--- src/rtl/lsu_pkg.sv ---
// lsu_pkg: op encodings, FSM states and access helpers for the load/store stage
package lsu_pkg;
  localparam logic [2:0] OP_LB = 3'b000, OP_LH = 3'b001, OP_LW = 3'b010, OP_LBU = 3'b100, OP_LHU = 3'b101;
  localparam logic [2:0] OP_SB = 3'b000, OP_SH = 3'b001, OP_SW = 3'b010;
  typedef enum logic {IDLE, SPLIT} state_t;
  function automatic logic [2:0] op_size(input logic [2:0] op);
    return op[1:0] == 2'b00 ? 3'd1 : op[1:0] == 2'b01 ? 3'd2 : 3'd4;
  endfunction
  function automatic logic op_legal(input logic is_store, input logic [2:0] op);
    return is_store ? (op == OP_SB || op == OP_SH || op == OP_SW)
                    : (op == OP_LB || op == OP_LH || op == OP_LW || op == OP_LBU || op == OP_LHU);
  endfunction
endpackage

--- src/rtl/lsu_mem_stage.sv ---
// lsu_mem_stage: load/store sequencer that splits misaligned SH/SW into byte stores
module lsu_mem_stage
  import lsu_pkg::*;
#(
  parameter int MEM_SIZE_KB = 4
) (
  input  logic        clk,
  input  logic        rst_n,
  input  logic        req_valid,
  output logic        req_ready,
  input  logic        req_is_store,
  input  logic [2:0]  req_op,
  input  logic [31:0] req_addr,
  input  logic [31:0] req_wdata,
  output logic        mem_write_en,
  output logic [2:0]  mem_write_op,
  output logic [31:0] mem_write_data,
  output logic [31:0] mem_write_addr,
  output logic        mem_read_en,
  output logic [2:0]  mem_read_op,
  output logic [31:0] mem_read_addr,
  input  logic [31:0] mem_read_data,
  output logic        resp_valid,
  output logic [31:0] resp_data,
  output logic        resp_fault
);
  localparam logic [32:0] MEM_DEPTH = 33'(MEM_SIZE_KB * 1024);
  state_t state, state_n;
  logic [1:0] cnt, idx;
  logic [31:0] addr_q, data_q;
  logic fault, misal, acc, last;
  assign fault = !op_legal(req_is_store, req_op) ||
                 ({1'b0, req_addr} + {30'b0, op_size(req_op)} > MEM_DEPTH);
  assign misal = req_is_store && ((req_op[1:0] == 2'b01 && req_addr[0]) ||
                                  (req_op[1:0] == 2'b10 && req_addr[1:0] != 2'b00));
  assign acc = state == IDLE && req_valid;
  assign last = state == SPLIT && cnt == 2'd1;
  assign req_ready = state == IDLE;
  always_comb begin
    state_n = state;
    mem_write_en = 1'b0;
    mem_write_op = '0;
    mem_write_addr = '0;
    mem_write_data = '0;
    mem_read_en = 1'b0;
    mem_read_op = '0;
    mem_read_addr = '0;
    if (state == SPLIT) begin
      mem_write_en = 1'b1;
      mem_write_op = OP_SB;
      mem_write_addr = addr_q + {30'b0, idx};
      mem_write_data = {24'b0, data_q[{idx, 3'b000} +: 8]};
      state_n = last ? IDLE : SPLIT;
    end else if (req_valid && !fault) begin
      if (!req_is_store) begin
        mem_read_en = 1'b1;
        mem_read_op = req_op;
        mem_read_addr = req_addr;
      end else begin
        mem_write_en = 1'b1;
        mem_write_op = misal ? OP_SB : req_op;
        mem_write_addr = req_addr;
        mem_write_data = misal ? {24'b0, req_wdata[7:0]} : req_wdata;
        state_n = misal ? SPLIT : IDLE;
      end
    end
  end
  always_ff @(posedge clk or negedge rst_n)
    if (!rst_n) state <= IDLE;
    else state <= state_n;
  // byte 0 goes out on the accept cycle; the split registers carry the rest
  always_ff @(posedge clk or negedge rst_n)
    if (!rst_n) begin
      cnt <= '0;
      idx <= '0;
      addr_q <= '0;
      data_q <= '0;
    end else if (acc && !fault && misal) begin
      cnt <= req_op[1:0] == 2'b01 ? 2'd1 : 2'd3;
      idx <= 2'd1;
      addr_q <= req_addr;
      data_q <= req_wdata;
    end else if (state == SPLIT) begin
      cnt <= cnt - 2'd1;
      idx <= idx + 2'd1;
    end
  always_ff @(posedge clk or negedge rst_n)
    if (!rst_n) begin
      resp_valid <= 1'b0;
      resp_data <= '0;
      resp_fault <= 1'b0;
    end else begin
      resp_valid <= (acc && (fault || !misal)) || last;
      resp_data <= (acc && !fault && !req_is_store) ? mem_read_data : '0;
      resp_fault <= acc && fault;
    end
endmodule
--- config.mk ---
export PLATFORM = asap7
export DESIGN_NAME = lsu_mem_stage
export DESIGN_NICKNAME = d
export VERILOG_FILES = /design/src/rtl/lsu_pkg.sv /design/src/rtl/lsu_mem_stage.sv
export SDC_FILE = /design/constraint.sdc
export NUM_CORES = 1
export LEC_CHECK = 0
export ABC_AREA = 1
export BUFFER_PORTS_ARGS = -buffer_cell BUFx2_ASAP7_75t_R
export CORE_MARGIN = 2
export CORE_UTILIZATION = 30
export CORNER = BC
export DETAILED_ROUTE_END_ITERATION = 7
export GPL_ROUTABILITY_DRIVEN = 0
export GPL_TIMING_DRIVEN = 1
export PLACE_DENSITY_LB_ADDON = 0.2
export SYNTH_ARGS = -nofsm -noshare
export SYNTH_HDL_FRONTEND = slang
export SYNTH_SLANG_ARGS = --single-unit
--- constraint.sdc ---
# times in ps, capacitances in fF
create_clock -name clk -period 650 [get_ports clk]
set_input_delay 32.5 -clock clk [delete_from_list [all_inputs] [get_ports clk]]
set_output_delay 32.5 -clock clk [all_outputs]
set_load 1 [all_outputs]
# Yosys cells after proc, flatten, opt, wreduce, memory -nomap -nowiden
# Index checks and enable logic that the tools add are counted.
# word_totals
regBits	103
inputBits	103
output_inout_bits	139
elab_cells	86
# op_classes
n_reduce_logical	27
muxes	37
bitwise_logic	1
addsub	4
n_shift	1
n_eq_ne	7
n_lt_le_gt_ge	1
# ops
op	n
two-way mux 32 bit	11
adder 32 x 3 -> 33 bit	1
> comparator 33 x 13 -> 1 bit, second input constant	1
adder 32 x 2 -> 32 bit	1
variable part select 32 x 6 -> 8 bit	1
two-way mux 3 bit	9
two-way mux 1 bit	12
logical AND 1 bit	11
two-way mux 2 bit	5
logical OR 1 bit	8
== test 3 bit, second input constant	2
== test 2 x 1 -> 1 bit, second input constant	2
logical NOT 1 bit	4
nonzero test 2 bit	2
== test 3 x 1 -> 1 bit, second input constant	1
== test 3 x 2 -> 1 bit, second input constant	1
logical NOT 3 bit	1
adder 2 x 1 -> 2 bit, second input constant	1
== test 2 bit, second input constant	1
logical NOT 2 bit	1
subtractor 2 x 1 -> 2 bit, second input constant	1
NOT 1 bit	1

# Depth between registers and ports, before layout
# Gate-level depths: netlist of the first run.
# depth
ltp_word	12
ltp_mapped	18
ltp_nobuf	15

# Least setup slack after synthesis of the first run
# Ideal clock, no wire load.
# synth_path
path_kind	reg2out
from	register idx[1]
to	output mem_write_addr[27]
arrival_time_ps	336.9
path_buffers	1
path_slack_ps	280.6
path_stages_with_launch	16
required_ps	617.5
path_cell_list	DFFASRHQNx1 BUFx2 INVx1 FAx1 NOR2x1 NAND2x1 NOR2x1 NAND2x1 NOR2x1 AND3x1 NAND2x1 NOR2x1 INVx1 OR5x1 NAND2x1 AND3x1
# synth_via
elab_chain_cells	2
# synth_lines
item	line	rtl
start: declaration	lsu_mem_stage.sv:29	logic [1:0] cnt, idx;
start signal: assignment	lsu_mem_stage.sv:85	idx <= idx + 2'd1;
adder 32 x 2 -> 32 bit	lsu_mem_stage.sv:51	mem_write_addr = addr_q + {30'b0, idx};
two-way mux 32 bit	lsu_mem_stage.sv:48	if (state == SPLIT) begin
end: declaration	lsu_mem_stage.sv:18	output logic [31:0] mem_write_addr,
# No other way between the ends.

# Worst setup path after layout of the first run
# layout_path
from	register idx[0]
to	output mem_write_addr[31]
# Same word-level chain as after synthesis.

==> results of run 1 <==
==> kinds of logic after synthesis <==
logic type | Yosys count
fa+ha+maj | 1
simple gates | 420
buf+inv | 234
xor+xnor | 12
compound gates | 168
flops | 103
other cells | 2
==> state kept, by name (all words and copies together) (netlist names) <==
name,count
addr_q,32
data_q,32
resp_data,32
cnt,2
idx,2
resp_fault,1
resp_valid,1
state,1
==> synthesized netlist by cell type, drive strengths merged <==
cell type,count
OA21,9
NAND3,59
AND3,71
OAI22,1
AND4,8
OR2,3
OA211,1
XOR2,10
INV,155
BUF,79
XNOR2,2
AND2,19
AOI21,12
TIELO,1
FA,1
NAND2,135
NOR2,108
OR5,3
TIEHI,1
NOR3,11
OAI21,87
OR4,3
DFFASRHQN,103
AO32,1
AO21,57
==> layout make-up <==
type / instances / area (µm²)
clock inverters: 3 / 0.248
multi-input cells: 601 / 63.7
flip-flops and latches: 103 / 39.0
well taps: 144 / 4.20
clock buffers: 10 / 1.15
tie cells: 124 / 5.42
repair buffers: 324 / 23.8
fillers: 2056 / 239
inverters: 155 / 6.84
==> worst max path at each step <==
stage            from                 end  slack (ps)  depth (start not counted)
3_3_place_gp   idx[1]  mem_write_addr[27]         223                         15
4_1_cts        idx[0]  mem_write_addr[31]         161                         15
6_report       idx[0]  mem_write_addr[31]         165                         15
2_1_floorplan  idx[1]  mem_write_addr[27]         281                         15
3_5_place_dp   idx[0]  mem_write_addr[31]         220                         15
5_1_grt        idx[1]  mem_write_addr[27]         139                         15
==> what timing repair did <==
action / CTS / global route
endpoints found under the hold margin: 65 / 0
setup endpoints to repair: 0 / 0
hold buffers: 97 / 0
==> power groups by stage <==
stage | Combinational [mW] | Sequential, mW | Clock (mW)
global placement | 0.0768 | 0.150 | 0
detailed placement | 0.0770 | 0.150 | 0
global route | 0.0947 | 0.145 | 0.138
floorplan | 0.0531 | 0.150 | 0
CTS | 0.0899 | 0.145 | 0.132
finish | 0.0897 | 0.145 | 0.127
==> layer usage <==
metal | wire, µm | GRT usage | vias up
M1 | - | - | 3556
M2 | 1260 | 0.150 | 4892
M3 | 1450 | 0.129 | 417
M4 | 288 | 0.0266 | 164
M5 | 190 | 0.0217 | 2
M6 | 0 | 0 | 0
M7 | 0 | 0 | -
==> worst max-delay path: stages, from the launching register on <==
cell	delay, ps
DFFASRHQNx1	90
NOR2x1	23
FAx1	34
NOR2x1	20
NAND2x1	21
NOR2x1	15
NAND2x1	20
NOR2x1	17
AND3x1	25
NAND2x1	25
NOR2x1	23
AND4x1	22
NAND2x1	15
OR2x2	17
AND3x1	16
BUFx2	14
==> metrics by stage <==
stage	power, mW	area (µm²)	setup WS, ps	utilization
after global placement	0.227	136	223	0.355
after floorplan	0.203	123	281	-
after detailed placement	0.227	136	220	0.355
after global routing	0.378	144	139	0.377
final	0.362	144	165	0.377
after CTS	0.367	144	161	0.377
==> metrics.txt, run 1 <==
# TYPE chip_impl_metric gauge
chip_impl_metric{name="setup_tns",unit="ps"} 0
chip_impl_metric{name="layout_min_cycle_time",unit="ps"} 485
chip_impl_metric{name="grt_max_degree",unit=""} 94
chip_impl_metric{name="detail_route.first_pass.iterations",unit=""} 4
chip_impl_metric{name="area.growth.synth_to_final",unit="%"} 22.8
chip_impl_metric{name="route.final.wire_length",unit="µm"} 3190
chip_impl_metric{name="min_period_over_period",unit=""} 0.747
chip_impl_metric{name="final-instance-count-excl-fill",unit=""} 1464
chip_impl_metric{name="count_of_synthesis_stage_warnings_from_yosys",unit=""} 1
chip_impl_metric{name="global_route.usage.total",unit=""} 0.0669
chip_impl_metric{name="slew_headroom",unit=""} 0.308
chip_impl_metric{name="p_sw_frac",unit=""} 0.381
chip_impl_metric{name="synth_xor_area_frac",unit=""} 0.0164
chip_impl_metric{name="post_synth_fa_ha_maj_area_fraction",unit=""} 0.00174
chip_impl_info{name="layout.cells.most_common_list",value="BUFx2 (317), INVx1 (153), NAND2x1 (126)"} 1
chip_impl_metric{name="route.vias.total",unit=""} 9031
chip_impl_info{name="critPathKind",value="reg2out"} 1
chip_impl_metric{name="cellLeakagePower",unit="nW"} 76.3
chip_impl_metric{name="synthesized_area_fraction_occupied_by_ao_oa_aoi_and_oai_cells",unit=""} 0.152
chip_impl_metric{name="synth_cells",unit=""} 940
chip_impl_metric{name="post_layout_nets",unit=""} 1422
chip_impl_info{name="critical_path.endpoint_type",value="output pin"} 1
chip_impl_metric{name="power_density",unit="nW/µm²"} 2510
chip_impl_metric{name="ys_ff_latch",unit=""} 103
chip_impl_metric{name="die_w",unit="µm"} 23.8
chip_impl_metric{name="grt_pass1_wl",unit="µm"} 4770
chip_impl_metric{name="worstPathRequired",unit="ps"} 618
chip_impl_metric{name="worst-endpoint-arrival",unit="ps"} 453
chip_impl_metric{name="smallest_hold_slack",unit="ps"} 2.54
chip_impl_info{name="combinational_family_with_the_most_area_after_synthesis",value="simple AND/OR/NAND/NOR gates"} 1
chip_impl_metric{name="max_freq",unit="MHz"} 2060
chip_impl_info{name="layout_commonest_cell",value="BUFx2"} 1
chip_impl_metric{name="max_slew.worst_pin.slew",unit="ps"} 222
chip_impl_metric{name="row_count",unit=""} 72
chip_impl_metric{name="detailed_place_hpwl",unit="µm"} 2460
chip_impl_metric{name="core_area",unit="µm²"} 383
chip_impl_metric{name="power_switching",unit="mW"} 0.138
chip_impl_info{name="cts.root.buffer_cell",value="BUFx4"} 1
chip_impl_metric{name="path_clk_slew",unit="ps"} 22
chip_impl_metric{name="post_synth_cell_types",unit=""} 36
chip_impl_info{name="worstHoldPathType",value="in2async"} 1
chip_impl_metric{name="floorplan.io_pins",unit=""} 242
chip_impl_metric{name="clockPowerShare",unit=""} 0.352
chip_impl_metric{name="synthesis.area_per_instance",unit="µm²"} 0.125
chip_impl_metric{name="setup_viol",unit=""} 0
chip_impl_info{name="tritoncts",value="built"} 1
chip_impl_info{name="run_status",value="finished clean"} 1
chip_impl_metric{name="cts_repair_resize_count",unit=""} 0
chip_impl_metric{name="post_route_antenna_net_violation_count",unit=""} 0
chip_impl_metric{name="antenna_cells",unit=""} 0
chip_impl_metric{name="cts_max_level",unit=""} 3
chip_impl_metric{name="synth_seq_area_share",unit=""} 0.332
chip_impl_metric{name="dieHeight",unit="µm"} 23.8
chip_impl_metric{name="place.detailed.instances",unit=""} 1354
chip_impl_metric{name="layout-drive-gt1-share",unit=""} 0.308
chip_impl_metric{name="relative_contribution_of_combinational_cells_to_total_power",unit=""} 0.248
chip_impl_metric{name="avgRoutedWirePerCell",unit="µm"} 2.18
chip_impl_info{name="rsz0062_at_grt",value="false"} 1
chip_impl_metric{name="post_drt_via_cell_ratio",unit=""} 6.17
chip_impl_metric{name="synth_simple_gate_area_frac",unit=""} 0.372
chip_impl_info{name="cp-start-kind",value="flop"} 1
chip_impl_info{name="netlist_top_cells_area",value="DFFASRHQNx1 (33%), NAND2x1 (9.4%), OAI21x1 (8.6%)"} 1
chip_impl_metric{name="ir_worst_vdd",unit="V"} 0.00106
chip_impl_metric{name="die-area",unit="µm²"} 566
chip_impl_metric{name="hold_violations",unit=""} 0
chip_impl_metric{name="grt_pass1_vias",unit=""} 8388
chip_impl_info{name="synth_top_cell_by_area",value="DFFASRHQNx1"} 1
chip_impl_metric{name="cts_setup_buffers",unit=""} 0
chip_impl_metric{name="report.final.slew_viol_count",unit=""} 0
chip_impl_metric{name="port_buffers",unit=""} 220
chip_impl_metric{name="post_synth_instance_area",unit="µm²"} 118
chip_impl_info{name="r2r_start",value="state"} 1
chip_impl_metric{name="worstRegToRegCells",unit=""} 6
chip_impl_metric{name="global_route.overflow_total",unit=""} 0
chip_impl_metric{name="initial_utilization",unit=""} 0.307
chip_impl_metric{name="clock-sinks",unit=""} 103
chip_impl_metric{name="critical_path_peak_fanout",unit=""} 21
chip_impl_metric{name="yosysTopAreaCellShare",unit=""} 0.332
chip_impl_metric{name="clock_latency",unit="ps"} 50
chip_impl_metric{name="reg2reg_setup_slack",unit="ps"} 326
chip_impl_info{name="rr_endpoint",value="data_q[10]"} 1
chip_impl_metric{name="cts.path.max_buffers",unit=""} 2
chip_impl_metric{name="cts_inserted_buffers",unit=""} 9
chip_impl_metric{name="seq_power_share",unit=""} 0.400
chip_impl_metric{name="finClkSkew",unit="ps"} 2.98
chip_impl_metric{name="internal_power",unit="mW"} 0.224
chip_impl_metric{name="initialDrtViolationCount",unit=""} 152
chip_impl_metric{name="detail_route.drc_violations",unit=""} 0
chip_impl_metric{name="max_cap_viol_count",unit=""} 0
(Power assumes the default switching activity.)
==> inputs of run 2 (changes only) <==
clock period = 490 ps   (was 650 ps; I/O delays follow)
==> run 2 against run 1 <==
  * Cell area increased by 2.7%
  * Cell count rose by 3.5%
  * Die area unchanged
  * Critical path type unchanged
==> metrics.txt, run 2 (synthesized netlist as in run 1, its figures left out) <==
# TYPE chip_impl_metric gauge
chip_impl_metric{name="worstPathRequired",unit="ps"} 466
chip_impl_info{name="grt_busiest_layer",value="M2"} 1
chip_impl_metric{name="slew_headroom",unit=""} 0.208
chip_impl_metric{name="smallest_hold_slack",unit="ps"} 3.27
chip_impl_metric{name="initial_utilization",unit=""} 0.307
chip_impl_info{name="critical_path.endpoint_type",value="output pin"} 1
chip_impl_metric{name="row_count",unit=""} 72
chip_impl_metric{name="dieHeight",unit="µm"} 23.8
chip_impl_metric{name="cellLeakagePower",unit="nW"} 79.3
chip_impl_metric{name="initialDrtViolationCount",unit=""} 118
chip_impl_metric{name="antenna_cells",unit=""} 0
chip_impl_metric{name="post_route_antenna_net_violation_count",unit=""} 0
chip_impl_metric{name="global_route.overflow_total",unit=""} 0
chip_impl_metric{name="grt_pass1_wl",unit="µm"} 4810
chip_impl_metric{name="max_cap_viol_count",unit=""} 0
chip_impl_info{name="cts.root.buffer_cell",value="BUFx4"} 1
chip_impl_metric{name="grt_pass1_vias",unit=""} 8599
chip_impl_metric{name="max_slew.worst_pin.slew",unit="ps"} 253
chip_impl_metric{name="preCtsSetupSlack",unit="ps"} 70.9
chip_impl_metric{name="post_layout_nets",unit=""} 1470
chip_impl_metric{name="layout_min_cycle_time",unit="ps"} 458
chip_impl_info{name="tritoncts",value="built"} 1
chip_impl_info{name="layout_commonest_cell",value="BUFx2"} 1
chip_impl_metric{name="route.vias.total",unit=""} 9217
chip_impl_info{name="worstPathCellList",value="INVx2 > FAx1 > NOR2x1 > NAND2x1 > NOR2x1 > NAND2x1 > NOR2x1 > AND3x1 > NAND2x1 > NOR2x1 > INVx1 > OR5x1 > NAND2x1 > AND3x1 > BUFx2"} 1
chip_impl_metric{name="area.growth.synth_to_final",unit="%"} 26.1
chip_impl_metric{name="post_drt_via_cell_ratio",unit=""} 6.08
chip_impl_metric{name="placed_area",unit="µm²"} 137
chip_impl_info{name="worstHoldPathType",value="in2reg"} 1
chip_impl_metric{name="cts_inserted_buffers",unit=""} 9
chip_impl_metric{name="groute.layer.m3.usage",unit=""} 0.129
chip_impl_metric{name="report.final.slew_viol_count",unit=""} 0
chip_impl_info{name="rr_endpoint",value="resp_data[31]"} 1
chip_impl_metric{name="route.final.wire_length",unit="µm"} 3200
chip_impl_metric{name="floorplan.io_pins",unit=""} 242
chip_impl_metric{name="hold_violations",unit=""} 0
chip_impl_info{name="rsz0062_at_grt",value="false"} 1
chip_impl_metric{name="detailed_place_hpwl",unit="µm"} 2470
chip_impl_info{name="critPathKind",value="reg2out"} 1
chip_impl_metric{name="clock-sinks",unit=""} 103
chip_impl_metric{name="worstRegToRegCells",unit=""} 5
chip_impl_metric{name="path_clk_slew",unit="ps"} 23
chip_impl_metric{name="place.detailed.instances",unit=""} 1361
chip_impl_info{name="layout.cells.most_common_list",value="BUFx2 (362), INVx1 (152), NAND2x1 (126)"} 1
chip_impl_metric{name="min_period_over_period",unit=""} 0.934
chip_impl_info{name="cp-start-kind",value="flop"} 1
chip_impl_info{name="critical-path-slowest-cell",value="DFFASRHQNx1"} 1
chip_impl_metric{name="post-route-cell-area",unit="µm²"} 148
chip_impl_info{name="crit_end",value="mem_write_addr[27]"} 1
chip_impl_metric{name="setup_tns",unit="ps"} 0
chip_impl_metric{name="die-area",unit="µm²"} 566
chip_impl_metric{name="layout-drive-gt1-share",unit=""} 0.335
chip_impl_info{name="largestRegisters",value="addr_q: 32 flops, data_q: 32 flops, resp_data: 32 flops"} 1
chip_impl_metric{name="max_freq",unit="MHz"} 2180
chip_impl_metric{name="finClkSkew",unit="ps"} 3.42
chip_impl_metric{name="reg2reg_setup_slack",unit="ps"} 226
chip_impl_metric{name="global_route.usage.m2",unit=""} 0.151
chip_impl_metric{name="global_route.usage.total",unit=""} 0.0673
chip_impl_metric{name="core_area",unit="µm²"} 383
chip_impl_metric{name="worst-endpoint-arrival",unit="ps"} 433
chip_impl_metric{name="detail_route.first_pass.iterations",unit=""} 4
chip_impl_metric{name="critical_path_peak_fanout",unit=""} 10
chip_impl_metric{name="grt_max_degree",unit=""} 94
chip_impl_metric{name="ir_worst_vdd",unit="V"} 0.00141
chip_impl_info{name="r2r_start",value="state"} 1
chip_impl_metric{name="cts.path.max_buffers",unit=""} 2
chip_impl_metric{name="clock_latency",unit="ps"} 50
chip_impl_info{name="crit_start",value="idx[1]"} 1
chip_impl_metric{name="final-instance-count-excl-fill",unit=""} 1515
chip_impl_metric{name="setup_viol",unit=""} 0
chip_impl_info{name="run_status",value="finished clean"} 1
chip_impl_metric{name="power_density",unit="nW/µm²"} 3270
chip_impl_metric{name="cts_max_level",unit=""} 3
chip_impl_metric{name="grtUsagem4",unit=""} 0.0269
chip_impl_metric{name="detail_route.drc_violations",unit=""} 0
chip_impl_metric{name="port_buffers",unit=""} 220
chip_impl_metric{name="max_stage_delay",unit="ps"} 68
chip_impl_metric{name="avgRoutedWirePerCell",unit="µm"} 2.11
chip_impl_metric{name="final.setup.worst_slack",unit="ps"} 32.2
chip_impl_metric{name="die_w",unit="µm"} 23.8
## run 2: cell types whose count changed in the layout (fill, tap and decap cells not counted), sizes merged
cell	change
BUF	+51
## run 2: repair_timing
item                                    CTS  global route
gates resized for setup                   0             1
setup buffers                             0             0
hold endpoints to repair                 74             9
hold buffers                            129             9
endpoints found under the setup margin    0             6
## run 2: layer usage
layer  part of all wire  wire (µm)
M4                0.097        310
M6                    0          0
M3                 0.45       1450
M5                0.063        200
M2                 0.39       1230
M7                    0          0
## run 2: cell type report
type / count / area (µm²)
multi-input combinational: 601 / 63.7
fill: 2047 / 235
tie: 124 / 5.42
tap: 144 / 4.20
sequential: 103 / 39.0
inverter: 155 / 6.85
timing repair buffer: 372 / 27.6
clock inverter: 3 / 0.233
clock buffer: 13 / 1.21
## run 2: report_power, final
part | internal (mW) | switching (mW)
clock network | 0.0580 | 0.108
logic | 0.0492 | 0.0773
registers | 0.192 | 0.000107
total | 0.299 | 0.185
## run 2: worst min-delay path by stage
stage	depth (start not counted)	startpoint	endpoint
finish	3	req_addr[9]	addr_q[9]
global route	4	req_wdata[9]	data_q[9]
CTS	4	req_wdata[8]	data_q[8]
detailed placement	2	mem_read_data[14]	resp_data[14]
global placement	2	mem_read_data[21]	resp_data[21]
floorplan	0	rst_n	addr_q[0]
## run 2: worst max-delay path, delay by kind of cell, from the launching register on
| family | cells | cell delay, ps |
|---|---|---|
| DFF | 1 | 68 |
| and+or+nand+nor | 11 | 223 |
| buffers and inverters | 3 | 61 |
| adders and majority gates | 1 | 28 |
## run 2: through the flow
stage / power [mW] / util
final: 0.485 / 0.387
after global routing: 0.506 / 0.387
after CTS: 0.490 / 0.385
after detailed placement: 0.302 / 0.357
after global placement: 0.301 / 0.357
after floorplan: 0.269 / -
==> inputs of run 3 (changes only) <==
CORE_ASPECT_RATIO = 0.6   (was default)
==> run 3 against run 2 <==
  * Count of clock-buffer cells in the layout shrank 4
  * Global-route usage increased by 0.15 points
  * Flip-flop and latch count stayed put
  * Via count grew 0.72%
  * Register-to-register slack improved by 13 ps
  * Worst hold slack worse by 1.5 ps
  * Total power up 14%
  * Sequential share of layout area is 0.20 points higher
  * Critical path type unchanged
  * Largest power group is now clock
==> metrics.txt, run 3 (synthesized netlist as in run 1, its figures left out) <==
# TYPE chip_impl_metric gauge
chip_impl_info{name="worstHoldPathType",value="in2async"} 1
chip_impl_metric{name="floorplan.io_pins",unit=""} 242
chip_impl_metric{name="grt_pass1_vias",unit=""} 8441
chip_impl_info{name="cts.root.buffer_cell",value="BUFx8"} 1
chip_impl_metric{name="grt_max_degree",unit=""} 94
chip_impl_metric{name="avgRoutedWirePerCell",unit="µm"} 2.24
chip_impl_metric{name="die-area",unit="µm²"} 571
chip_impl_metric{name="max_stage_delay",unit="ps"} 69
chip_impl_metric{name="setup_tns",unit="ps"} 0
chip_impl_metric{name="initial_utilization",unit=""} 0.305
chip_impl_metric{name="area.growth.synth_to_final",unit="%"} 25.2
chip_impl_metric{name="hold_violations",unit=""} 0
chip_impl_metric{name="post_route_antenna_net_violation_count",unit=""} 0
chip_impl_metric{name="initialDrtViolationCount",unit=""} 143
chip_impl_metric{name="max_slew.worst_pin.slew",unit="ps"} 255
chip_impl_metric{name="route.layer.m2.wl",unit="µm"} 1420
chip_impl_metric{name="cts_inserted_buffers",unit=""} 9
chip_impl_metric{name="post_layout_nets",unit=""} 1428
chip_impl_info{name="critPathKind",value="reg2out"} 1
chip_impl_metric{name="utilization",unit=""} 0.382
chip_impl_metric{name="detailed_place_hpwl",unit="µm"} 2520
chip_impl_metric{name="worst-endpoint-arrival",unit="ps"} 436
chip_impl_info{name="tritoncts",value="built"} 1
chip_impl_metric{name="ir_worst_vdd",unit="V"} 0.00154
chip_impl_metric{name="max_freq",unit="MHz"} 2170
chip_impl_metric{name="row_count",unit=""} 56
chip_impl_metric{name="fillers",unit=""} 2026
chip_impl_info{name="run_status",value="finished clean"} 1
chip_impl_metric{name="clockPowerShare",unit=""} 0.432
chip_impl_metric{name="cellLeakagePower",unit="nW"} 78.6
chip_impl_metric{name="core_area",unit="µm²"} 385
chip_impl_info{name="cp-start-kind",value="flop"} 1
chip_impl_metric{name="layout-drive-gt1-share",unit=""} 0.314
chip_impl_metric{name="global_route.overflow_total",unit=""} 0
chip_impl_metric{name="slew_headroom",unit=""} 0.203
chip_impl_metric{name="seq_power_share",unit=""} 0.350
chip_impl_metric{name="internal_power",unit="mW"} 0.337
chip_impl_info{name="layout.cells.most_common_list",value="BUFx2 (318), INVx1 (152), NAND2x1 (126)"} 1
chip_impl_metric{name="report.final.slew_viol_count",unit=""} 0
chip_impl_metric{name="power_switching",unit="mW"} 0.215
chip_impl_metric{name="max_cap_viol_count",unit=""} 0
chip_impl_metric{name="min_period_over_period",unit=""} 0.939
chip_impl_metric{name="worstPathRequired",unit="ps"} 466
chip_impl_metric{name="dieHeight",unit="µm"} 19.3
chip_impl_info{name="rsz0062_at_grt",value="false"} 1
chip_impl_info{name="rr_endpoint",value="data_q[21]"} 1
chip_impl_metric{name="relative_contribution_of_combinational_cells_to_total_power",unit=""} 0.218
chip_impl_metric{name="m4_wirelength",unit="µm"} 296
chip_impl_metric{name="worstRegToRegCells",unit=""} 6
chip_impl_metric{name="reg2reg_setup_slack",unit="ps"} 238
chip_impl_info{name="layout_commonest_cell",value="BUFx2"} 1
chip_impl_info{name="cp_top_family",value="simple AND/OR/NAND/NOR gates"} 1
chip_impl_metric{name="p_sw_frac",unit=""} 0.390
chip_impl_metric{name="route.vias.total",unit=""} 9283
chip_impl_metric{name="m3WireLength",unit="µm"} 1380
chip_impl_metric{name="cts.path.max_buffers",unit=""} 2
chip_impl_metric{name="finClkSkew",unit="ps"} 3.18
chip_impl_metric{name="grt_pass1_wl",unit="µm"} 4940
chip_impl_metric{name="power_density",unit="nW/µm²"} 3750
chip_impl_info{name="r2r_start",value="state"} 1
chip_impl_metric{name="antenna_cells",unit=""} 0
chip_impl_metric{name="critPathBufInv",unit=""} 3
chip_impl_metric{name="route.final.wire_length",unit="µm"} 3290
chip_impl_metric{name="layout_min_cycle_time",unit="ps"} 460
chip_impl_metric{name="detail_route.drc_violations",unit=""} 0
chip_impl_metric{name="cts_max_level",unit=""} 3
chip_impl_metric{name="setup_viol",unit=""} 0
chip_impl_info{name="critical_path.endpoint_type",value="output pin"} 1
chip_impl_info{name="crit_start",value="idx[1]"} 1
chip_impl_metric{name="global_route.usage.total",unit=""} 0.0689
chip_impl_metric{name="port_buffers",unit=""} 220
chip_impl_metric{name="post_drt_via_cell_ratio",unit=""} 6.31
chip_impl_metric{name="clock_latency",unit="ps"} 45
chip_impl_metric{name="clock-sinks",unit=""} 103
chip_impl_info{name="critical-path-slowest-cell",value="DFFASRHQNx1"} 1
chip_impl_metric{name="path_clk_slew",unit="ps"} 17
chip_impl_metric{name="die_w",unit="µm"} 29.6
chip_impl_metric{name="critical_path_peak_fanout",unit=""} 10
chip_impl_metric{name="detail_route.first_pass.iterations",unit=""} 4
chip_impl_info{name="worstPathCellList",value="INVx2 > FAx1 > NOR2x1 > NAND2x1 > NOR2x1 > NAND2x1 > NOR2x1 > AND3x1 > NAND2x1 > NOR2x1 > INVx1 > OR5x1 > NAND2x1 > AND3x1 > BUFx2"} 1
chip_impl_info{name="largestRegisters",value="addr_q: 32 flops, data_q: 32 flops, resp_data: 32 flops"} 1
-- run 3: cell types whose count changed in the layout (fill, tap and decap cells not counted) --
| cell | delta |
|---|---|
| BUFx2 | -44 |
| BUFx4 | -9 |
| BUFx8 | +9 |
| BUFx3 | -3 |
| CKINVDCx6p67 | +3 |
| CKINVDCx8 | +2 |
| INVx3 | -2 |
| INVx5 | +2 |
| BUFx6f | +1 |
| INVx4 | -1 |
-- run 3: worst max-delay path by stage --
| stage | cells after the start | to |
|---|---|---|
| 3_3_place_gp | 15 | mem_write_addr[31] |
| 3_5_place_dp | 15 | mem_write_addr[31] |
| 2_1_floorplan | 15 | mem_write_addr[27] |
| 4_1_cts | 15 | mem_write_addr[31] |
| 5_1_grt | 15 | mem_write_addr[31] |
| 6_report | 15 | mem_write_addr[27] |
-- run 3: power groups by stage --
| stage | registers [mW] | clock network [mW] | logic (mW) |
|---|---|---|---|
| 2_1_floorplan | 0.199 | 0 | 0.0705 |
| 3_3_place_gp | 0.199 | 0 | 0.103 |
| 3_5_place_dp | 0.199 | 0 | 0.103 |
| 4_1_cts | 0.193 | 0.244 | 0.121 |
| 5_1_grt | 0.193 | 0.254 | 0.127 |
| 6_report | 0.193 | 0.239 | 0.121 |
-- run 3: layout make-up --
cell class                 instances  area [µm²]  area share
clock buffer                       9        1.57      0.0107
clock inverter                     7        1.90      0.0129
inverter                         155        6.85      0.0466
multi-input combinational        601        63.7       0.433
sequential                       103        39.0       0.265
tap                              141        4.11      0.0279
tie                              124        5.42      0.0369
timing repair buffer             330        24.6       0.167
-- run 3: repair_timing --
item,CTS,global route
setup endpoints to repair,0,4
endpoints found under the hold margin,65,2
hold buffers,97,1
resized for setup,0,1
setup buffers,0,0
-- run 3: through the flow --
step / hold WS (ps) / worst slack [ps] / total power, mW / area (µm²) / std cells
6_report: 1.82 / 29.9 / 0.552 / 147 / 1470
5_1_grt: 0.0796 / 3.16 / 0.575 / 147 / 1470
4_1_cts: 0.401 / 11.7 / 0.558 / 147 / 1469
3_5_place_dp: 36.6 / 65.5 / 0.302 / 137 / 1356
3_3_place_gp: 36.6 / 69.3 / 0.301 / 137 / 1356
2_1_floorplan: 7.60 / 129 / 0.269 / 123 / 1062
-- run 3: worst register-to-register path, delay by kind of cell, from the launching register on --
kind / cells / stage delay [ps]
AND/OR/NAND/NOR: 4 / 152
flip-flops: 1 / 44
buffers and inverters: 2 / 52
-- run 3: per-layer routing --
layer  share of wire  track usage  up-vias
M5             0.058       0.0203        0
M7                 0            0        -
M4             0.090       0.0299      161
M3              0.42        0.122      525
M2              0.43        0.167     5027
M1                 -            -     3570
M6                 0            0        0
